File: src/rtl/packet_sender.sv
// Framed memory-to-UART transmit stage: SYNC, LEN_HI, LEN_LO, FRAME_LEN data bytes and an optional checksum.
// Define PACKET_SENDER_CHECKSUM_EN to append the 8-bit CHK byte; otherwise frames end after the last data byte.
module packet_sender #(
    parameter int unsigned FRAME_LEN = 256,
    parameter logic [7:0]  SYNC_BYTE = 8'hA5
) (
    input  logic        iClock,
    input  logic        iReset,
    input  logic        iStartSignal,
    input  logic        iTxDone,
    input  logic [7:0]  iMemData,
    output logic [15:0] oAddress,
    output logic [7:0]  oTxData,
    output logic        oTxSend,
    output logic        oBusy,
    output logic        oFinished,
    output logic [2:0]  state
);

    localparam logic [2:0] S_IDLE  = 3'd0;
    localparam logic [2:0] S_HDR   = 3'd1;
    localparam logic [2:0] S_WAIT  = 3'd2;
    localparam logic [2:0] S_FETCH = 3'd3;
    localparam logic [2:0] S_LOAD  = 3'd4;
`ifdef PACKET_SENDER_CHECKSUM_EN
    localparam logic [2:0] S_CHK   = 3'd5;
`endif
    localparam logic [2:0] S_DONE  = 3'd6;

    localparam logic [15:0] LEN = 16'(FRAME_LEN);

    logic [1:0]  hdr_cnt;
    logic [15:0] idx;
    logic [7:0]  tx_hold;
    logic [7:0]  hdr_byte;
`ifdef PACKET_SENDER_CHECKSUM_EN
    logic [7:0]  chk_sum;
    logic        chk_sent;
`endif

    always_comb begin
        case (hdr_cnt)
            2'd0:    hdr_byte = SYNC_BYTE;
            2'd1:    hdr_byte = LEN[15:8];
            default: hdr_byte = LEN[7:0];
        endcase
    end

    // Send strobes are decoded from the state so the byte leaves one cycle after the triggering edge;
    // in LOAD the memory q is forwarded directly because it only becomes valid in that cycle.
    always_comb begin
        oTxData = tx_hold;
        case (state)
            S_HDR:   oTxData = hdr_byte;
            S_LOAD:  oTxData = iMemData;
`ifdef PACKET_SENDER_CHECKSUM_EN
            S_CHK:   oTxData = chk_sum;
`endif
            default: oTxData = tx_hold;
        endcase
    end

`ifdef PACKET_SENDER_CHECKSUM_EN
    assign oTxSend   = (state == S_HDR) || (state == S_LOAD) || (state == S_CHK);
`else
    assign oTxSend   = (state == S_HDR) || (state == S_LOAD);
`endif
    assign oBusy     = (state != S_IDLE);
    assign oFinished = (state == S_DONE);

    always_ff @(posedge iClock) begin
        if (iReset) begin
            state    <= S_IDLE;
            oAddress <= 16'd0;
            idx      <= 16'd0;
            hdr_cnt  <= 2'd0;
            tx_hold  <= 8'd0;
`ifdef PACKET_SENDER_CHECKSUM_EN
            chk_sum  <= 8'd0;
            chk_sent <= 1'b0;
`endif
        end else begin
            if (oTxSend) begin
                tx_hold <= oTxData;
            end
            case (state)
                S_IDLE: begin
                    if (iStartSignal) begin
                        idx      <= 16'd0;
                        oAddress <= 16'd0;
                        hdr_cnt  <= 2'd0;
`ifdef PACKET_SENDER_CHECKSUM_EN
                        chk_sum  <= 8'd0;
                        chk_sent <= 1'b0;
`endif
                        state    <= S_HDR;
                    end
                end
                S_HDR: begin
                    hdr_cnt <= hdr_cnt + 2'd1;
`ifdef PACKET_SENDER_CHECKSUM_EN
                    // SYNC is excluded from the checksum; both length bytes are included.
                    if (hdr_cnt != 2'd0) begin
                        chk_sum <= chk_sum + hdr_byte;
                    end
`endif
                    state <= S_WAIT;
                end
                S_WAIT: begin
                    if (iTxDone) begin
                        if (hdr_cnt != 2'd3) begin
                            state <= S_HDR;
                        end else if (idx != LEN) begin
                            oAddress <= idx;
                            state    <= S_FETCH;
                        end else begin
`ifdef PACKET_SENDER_CHECKSUM_EN
                            state <= chk_sent ? S_DONE : S_CHK;
`else
                            state <= S_DONE;
`endif
                        end
                    end
                end
                S_FETCH: state <= S_LOAD;
                S_LOAD: begin
                    idx   <= idx + 16'd1;
`ifdef PACKET_SENDER_CHECKSUM_EN
                    chk_sum <= chk_sum + iMemData;
`endif
                    state <= S_WAIT;
                end
`ifdef PACKET_SENDER_CHECKSUM_EN
                S_CHK: begin
                    chk_sent <= 1'b1;
                    state    <= S_WAIT;
                end
`endif
                S_DONE:  state <= S_IDLE;
                default: state <= S_IDLE;
            endcase
        end
    end

endmodule

File: config.mk
export PLATFORM = asap7
export DESIGN_NAME = packet_sender
export DESIGN_NICKNAME = d
export VERILOG_FILES = /design/src/rtl/packet_sender.sv
export SDC_FILE = /design/constraint.sdc
export NUM_CORES = 1
export LEC_CHECK = 0
export BUFFER_PORTS_ARGS = -buffer_cell BUFx3_ASAP7_75t_R
export CAP_MARGIN = 40
export CORE_UTILIZATION = 40
export CORNER = BC
export DETAILED_ROUTE_END_ITERATION = 7
export GPL_ROUTABILITY_DRIVEN = 0
export PLACE_DENSITY = 0.7
export SLEW_MARGIN = 20
export SYNTH_ARGS = -nofsm -noshare
export SYNTH_HDL_FRONTEND = slang
export SYNTH_SLANG_ARGS = --single-unit
File: constraint.sdc
# times in ps, capacitances in fF
create_clock -name iClock -period 215 [get_ports iClock]
set_input_delay 21.5 -clock iClock [delete_from_list [all_inputs] [get_ports iClock]]
set_output_delay 21.5 -clock iClock [all_outputs]
set_load 1 [all_outputs]
==> results.py, run 1 <==
metrics = {
    "route": {
        "wire_per_inst_um": 1.59,
        "routed_wirelength_um": 594,
        "final_antenna_net_count": 0,
        "avgViaCountPerCell": 6.10,
        "first_iter_violations": 50,
        "drc": 0,
        "vias": 2282,
        "dr.pass1.iters": 3,
    },
    "floorplanning": {
        "start_util_pct": 40.7,
        "rows": 33,
        "ioPinCount": 42,
        "core_area_um2": 79.9,
        "die_area_um2": 121,
        "die_h_um": 11.0,
        "die_w_um": 11.0,
    },
    "clock_tree": {
        "cts.sink_count": 45,
        "cts_tree": "built",
        "cts-root-buf": "BUFx2",
        "htree_num_levels": 2,
        "max-clock-path-buffers": 2,
        "cts_buffers": 5,
        "path_clk_slew_ps": 33,
        "worstSkewPairLatency_ps": 42,
    },
    "synth": {
        "yosysTopAreaCellShare_pct": 40.4,
        "syn_inst": 247,
        "netlist_top_cells_count": "DFFHQNx1, INVx1, OAI21x1",
        "synth_top_area_cell": "DFFHQNx1",
        "synth_area_um2": 32.5,
        "synth-seq-cells": 45,
        "synthTopCellsByArea": "DFFHQNx1, OAI21x1, OR4x1",
        "yosysUniqueCellTypes": 30,
        "synth_fp_nets": 259,
        "syn_area_per_cell_um2": 0.132,
        "async_reset_ff_share_pct": 0,
        "yosysMostFrequentCell": "DFFHQNx1",
        "synth_flop_cell": "DFFHQNx1",
        "yosysWarnings": 1,
        "synth.yosys.seq_area_share_pct": 40.4,
    },
    "global_routing": {
        "first_global_vias": 2250,
        "grt_pass1_wl_um": 978,
        "grt_max_degree": 24,
        "grtUsageTotal_pct": 6.05,
        "overflow": 0,
        "globalRoutem3Util_pct": 11.5,
        "gr-usage-m4_pct": 2.25,
        "grt_use_m2_pct": 13.9,
        "busiest_layer": "M2",
    },
    "critical_path": {
        "setup.worst_path.end": "oTxData[5]",
        "reg2reg_depth": 7,
        "critical_path.slowest_cell": "DFFHQNx2",
        "cp.arrival_ps": 197,
        "path_class": "reg2out",
        "worstSetupStartpoint": "state[1]",
        "reg2reg_from": "state[0]",
        "critPathBufInv": 1,
        "cp_max_fo": 6,
        "path_depth": 6,
        "worst_path_dominant_cell_family": "simple AND/OR/NAND/NOR gates",
        "worstSetupEndpointType": "output port",
        "cp_cell_sequence": "NAND2x2 -> OR2x2 -> AND2x4 -> AOI221x1 -> AOI21x1 -> BUFx3",
        "reg2reg_to": "oAddress[12]",
        "critPathRequiredTime_ps": 194,
        "r2r_slack_ps": 6,
        "cp-start-kind": "flip-flop",
        "max_stage_delay_ps": 54,
    },
    "timing": {
        "setup_ws_ps": -3.50,
        "max_slew_margin_pct": 74.4,
        "clock_skew_ps": 4.25,
        "final.period_utilization_pct": 102,
        "slew_viol_final": 0,
        "fin_crit_ps": 219,
        "hold_viol": 0,
        "fmax_mhz": 4580,
        "rsz0062_at_grt": "true",
        "worst_pin_slew_ps": 81.9,
        "finalSetupViolCount": 2,
    },
    "power": {
        "intPower_w": 0.000436,
        "comb_power_share_pct": 15.5,
        "power.share.clock_pct": 29.6,
        "total_power_w": 0.000594,
        "vdd_drop_max_mv": 3.86,
        "p_sw_share_pct": 26.6,
        "p_sw_w": 0.000158,
        "power.density_nw_per_um2": 14900,
        "p_leak_nw": 27.0,
        "seqPwrFrac_pct": 54.9,
    },
    "placed_design": {
        "placed_cell_area_um2": 37.7,
        "dpl.hpwl_um": 422,
        "placedCellCount": 353,
        "io_buffers": 41,
        "pre_cts_slack_ps": 13.1,
    },
    "layout": {
        "fin_util_pct": 50.0,
        "instances_no_fill": 374,
        "fin_nets": 319,
        "areaGrowthSynthToFinish_pct": 22.8,
        "drive_above_1_share_pct": 42.2,
        "fillers": 426,
        "final_area_um2": 39.9,
        "n_antenna_cell": 0,
    },
    "run_status": {
        "run_status": "complete, but fails checks",
        "violations": "setup timing",
    },
    "hold_path": {
        "min_path_type": "in2reg",
    },
    "flow_run": {
        "drv_cap": 0,
    },
}
[logic make-up after synthesis]
logic type	synth area share, %
buffers and inverters	9.15
AO/OA/AOI/OAI	22.0
flip-flops	40.4
XOR/XNOR	1.48
AND/OR/NAND/NOR	27.0
[worst min-delay path by stage]
stage	startpoint	end	slack, ps	depth (start not counted)
after CTS	iTxDone	state[1]	3	3
after detailed placement	idx[14]	idx[14]	41	1
after floorplan	iReset	state[0]	29	2
after global routing	iMemData[3]	tx_hold[3]	1	3
final	iTxDone	state[1]	3	3
after global placement	idx[14]	idx[14]	41	1
[metal layers]
layer	share of wire [%]	vias to the layer above	wire (µm)
M2	43	1184	257
M1	-	971	-
M6	0	0	0
M7	0	-	0
M5	2.9	0	17
M4	8.9	27	53
M3	45	100	266
[power by group through the flow]
stage	sequential [W]	clock [W]	combinational, W
3_3_place_gp	0.000339	0	0.0000773
3_5_place_dp	0.000339	0	0.0000780
6_report	0.000326	0.000176	0.0000921
2_1_floorplan	0.000337	0	0.0000596
5_1_grt	0.000326	0.000186	0.0000965
4_1_cts	0.000326	0.000178	0.0000925
[cells in the final DEF, fill, tap and decap left out, drive strengths merged, types with 2 or more instances in the layout]
master | netlist | final
AND2 | 12 | 13
AND3 | 9 | 9
AND4 | 7 | 7
AO21 | 5 | 5
AO22 | 5 | 5
AOI21 | 6 | 6
AOI211 | 3 | 3
AOI221 | 2 | 2
BUF | 15 | 73
DFFHQN | 45 | 45
INV | 33 | 35
NAND2 | 8 | 8
NOR2 | 5 | 5
OA21 | 4 | 4
OA211 | 5 | 5
OAI21 | 25 | 25
OR2 | 21 | 21
OR3 | 9 | 9
OR4 | 19 | 19
OR5 | 3 | 3
XOR2 | 3 | 3
[area by class of cell]
type	instances	area, µm²	share of cell area, %
Clock buffer	6	0.598	1.50
Tap cell	66	1.92	4.82
Sequential cell	45	13.2	33.0
Timing Repair Buffer	67	5.96	14.9
Clock inverter	2	0.146	0.365
Multi-Input combinational cell	155	16.6	41.7
Inverter	33	1.49	3.73
[registers in the layout, indices dropped and copies added (netlist names)]
| register | cells |
|---|---|
| idx | 16 |
| oAddress | 16 |
| tx_hold | 8 |
| state | 3 |
| hdr_cnt | 2 |
[per-stage QoR]
stage                     hold WS [ps]  setup TNS [ps]
after floorplan                   28.8               0
after global placement            41.5               0
after detailed placement          41.5               0
after CTS                         2.68           -13.8
after global routing             0.969           -42.1
final                             3.30           -5.99
[worst min-delay path: cells and delay by family]
| kind | cells | cell delay, ps |
|---|---|---|
| compound gates | 2 | 27 |
| buf+inv | 1 | 11 |
[what timing repair did]
item | 4_1_cts | 5_1_grt
pin swaps | 4 | 4
gates cloned | 1 | 0
gates resized for setup | 9 | 2
hold buffers | 1 | 0
setup buffers | 11 | 0
setup endpoints to repair | 9 | 8
hold endpoints to repair | 3 | 0
Note: power is estimated with default switching activity, not from simulation.
==> run 2: changes to the inputs <==
--- a/config.mk
+++ b/config.mk
@@ -7,6 +7,7 @@
 export LEC_CHECK = 0
 export BUFFER_PORTS_ARGS = -buffer_cell BUFx3_ASAP7_75t_R
 export CAP_MARGIN = 40
+export CORE_ASPECT_RATIO = 1.4
 export CORE_UTILIZATION = 40
 export CORNER = BC
 export DETAILED_ROUTE_END_ITERATION = 7
==> run 2 against run 1 <==
  * Sequential share of layout area is 0.93 points lower
  * Fmax decreased by 1.7%
  * Largest cell class unchanged
  * Clock-buffer cell count is the same
  * Die area rose by 0.42%
  * Critical endpoint unchanged
  * Power rose by 1.7%
  * The run still ends with setup timing unresolved
  * Register-to-register slack about the same
  * Design area increased by 2.9%
  * Global-route usage is 0.78 points higher
  * Sequential power about the same
  * Cell count is 5.6% higher
  * Critical path type unchanged
==> results.py, run 2 (synthesized netlist as in run 1, its figures left out) <==
metrics = {
    "run_status": {
        "run_status": "complete, but fails checks",
        "violations": "setup timing",
    },
    "power": {
        "power.density_nw_per_um2": 14700,
        "p_sw_w": 0.000162,
        "seqPwrFrac_pct": 54.0,
        "comb_power_share_pct": 16.6,
        "intPower_w": 0.000442,
        "p_sw_share_pct": 26.8,
        "total_power_w": 0.000604,
        "power.share.clock_pct": 29.3,
        "vdd_drop_max_mv": 3.90,
        "p_leak_nw": 27.6,
    },
    "clock_tree": {
        "max-clock-path-buffers": 2,
        "cts_buffers": 5,
        "cts.sink_count": 45,
        "cts_tree": "built",
        "worstSkewPairLatency_ps": 43,
        "path_clk_slew_ps": 32,
        "cts-root-buf": "BUFx2",
        "htree_num_levels": 2,
    },
    "placed_design": {
        "pre_cts_slack_ps": 9.95,
        "dpl.hpwl_um": 452,
        "io_buffers": 41,
    },
    "critical_path": {
        "cp-start-kind": "flip-flop",
        "cp_max_fo": 4,
        "cp.arrival_ps": 201,
        "worstSetupEndpointType": "output port",
        "path_class": "reg2out",
        "critPathRequiredTime_ps": 194,
    },
    "hold_path": {
        "min_path_type": "in2reg",
    },
    "floorplanning": {
        "rows": 39,
        "core_area_um2": 79.6,
        "ioPinCount": 42,
        "die_w_um": 9.62,
        "die_h_um": 12.7,
        "die_area_um2": 122,
        "start_util_pct": 40.8,
    },
    "timing": {
        "hold_viol": 0,
        "final.period_utilization_pct": 103,
        "slew_viol_final": 0,
        "fin_crit_ps": 222,
        "finalSetupViolCount": 7,
        "max_slew_margin_pct": 75.0,
        "setup_ws_ps": -7.34,
        "worst_pin_slew_ps": 79.9,
        "fmax_mhz": 4500,
        "clock_skew_ps": 4.60,
        "rsz0062_at_grt": "true",
    },
    "route": {
        "vias": 2419,
        "drc": 0,
        "wire_per_inst_um": 1.60,
        "first_iter_violations": 30,
        "dr.pass1.iters": 3,
        "avgViaCountPerCell": 6.12,
        "routed_wirelength_um": 631,
        "final_antenna_net_count": 0,
    },
    "layout": {
        "mostFrequentLayoutCells": "BUFx3, DFFHQNx1, INVx1, OAI21x1, OR2x2",
        "layout_commonest_cell": "BUFx3",
        "fillers": 432,
        "n_antenna_cell": 0,
        "drive_above_1_share_pct": 45.1,
        "areaGrowthSynthToFinish_pct": 26.3,
        "largestRegisters": "idx: 16 flops, oAddress: 16 flops, tx_hold: 8 flops",
        "fin_nets": 328,
        "fin_util_pct": 51.6,
    },
    "flow_run": {
        "drv_cap": 0,
    },
    "global_routing": {
        "grtUsageTotal_pct": 6.83,
        "grt_max_degree": 24,
        "grt_pass1_wl_um": 1050,
        "first_global_vias": 2363,
        "overflow": 0,
    },
}
## run 2: cell types whose count changed in the layout (fill, tap and decap cells not counted), moves of 4 or more
cell,change
BUFx2,+5
AO22x1,-4
AO22x2,+4
BUFx3,+4
## run 2: cell type report
class | count | area, µm² | area share, %
Multi-Input combinational cell | 154 | 16.6 | 40.4
Sequential cell | 45 | 13.2 | 32.1
Timing Repair Buffer | 77 | 6.82 | 16.6
Tap cell | 78 | 2.27 | 5.54
Inverter | 33 | 1.46 | 3.55
Clock buffer | 6 | 0.598 | 1.46
Clock inverter | 2 | 0.146 | 0.355
## run 2: metrics by stage
step	hold WS [ps]	instances	area (µm²)	setup TNS [ps]
after floorplan	28.8	247	32.5	0
after global placement	42.1	364	38.0	0
after detailed placement	42.4	364	38.0	0
after CTS	0.891	386	40.2	-54.2
after global routing	0.170	395	41.1	-90.6
final	3.03	395	41.1	-27.7
## run 2: power groups by stage
stage / clock network, W / logic (W) / registers, W
6_report: 0.000177 / 0.000100 / 0.000326
5_1_grt: 0.000188 / 0.000105 / 0.000327
4_1_cts: 0.000180 / 0.0000932 / 0.000326
3_5_place_dp: 0 / 0.0000783 / 0.000339
3_3_place_gp: 0 / 0.0000779 / 0.000339
2_1_floorplan: 0 / 0.0000596 / 0.000337
## run 2: final timing paths
check | start | end | slack [ps] | depth (start not counted)
min reg2reg | idx[14] | idx[14] | 43 | 1
max reg2reg | state[0] | oAddress[14] | 5 | 7
max | state[0] | oTxData[5] | -7 | 6
min | iMemData[6] | tx_hold[6] | 3 | 3
## run 2: per-layer routing
layer	part of all wire [%]	routed length [µm]	global-route usage, %	up-vias
M5	4.3	27	2.79	0
M4	6.0	38	2.28	38
M3	57	358	15.2	108
M1	-	-	-	988
M7	0	0	0	-
M6	0	0	0	0
M2	33	206	12.7	1285
## run 2: repair_timing
| item | 4_1_cts | 5_1_grt |
|---|---|---|
| hold buffers | 3 | 3 |
| endpoints found under the hold margin | 4 | 3 |
| pin swaps | 4 | 5 |
| setup endpoints to repair | 9 | 10 |
| setup buffers | 11 | 6 |
| resized for setup | 12 | 1 |
## run 2: critical path, cell delays in order, from the launching register on
cell	delay, ps
DFFHQNx2	54
BUFx3	19
INVx2	6
AND4x2	29
AOI221x1	21
AOI21x1	13
BUFx3	15
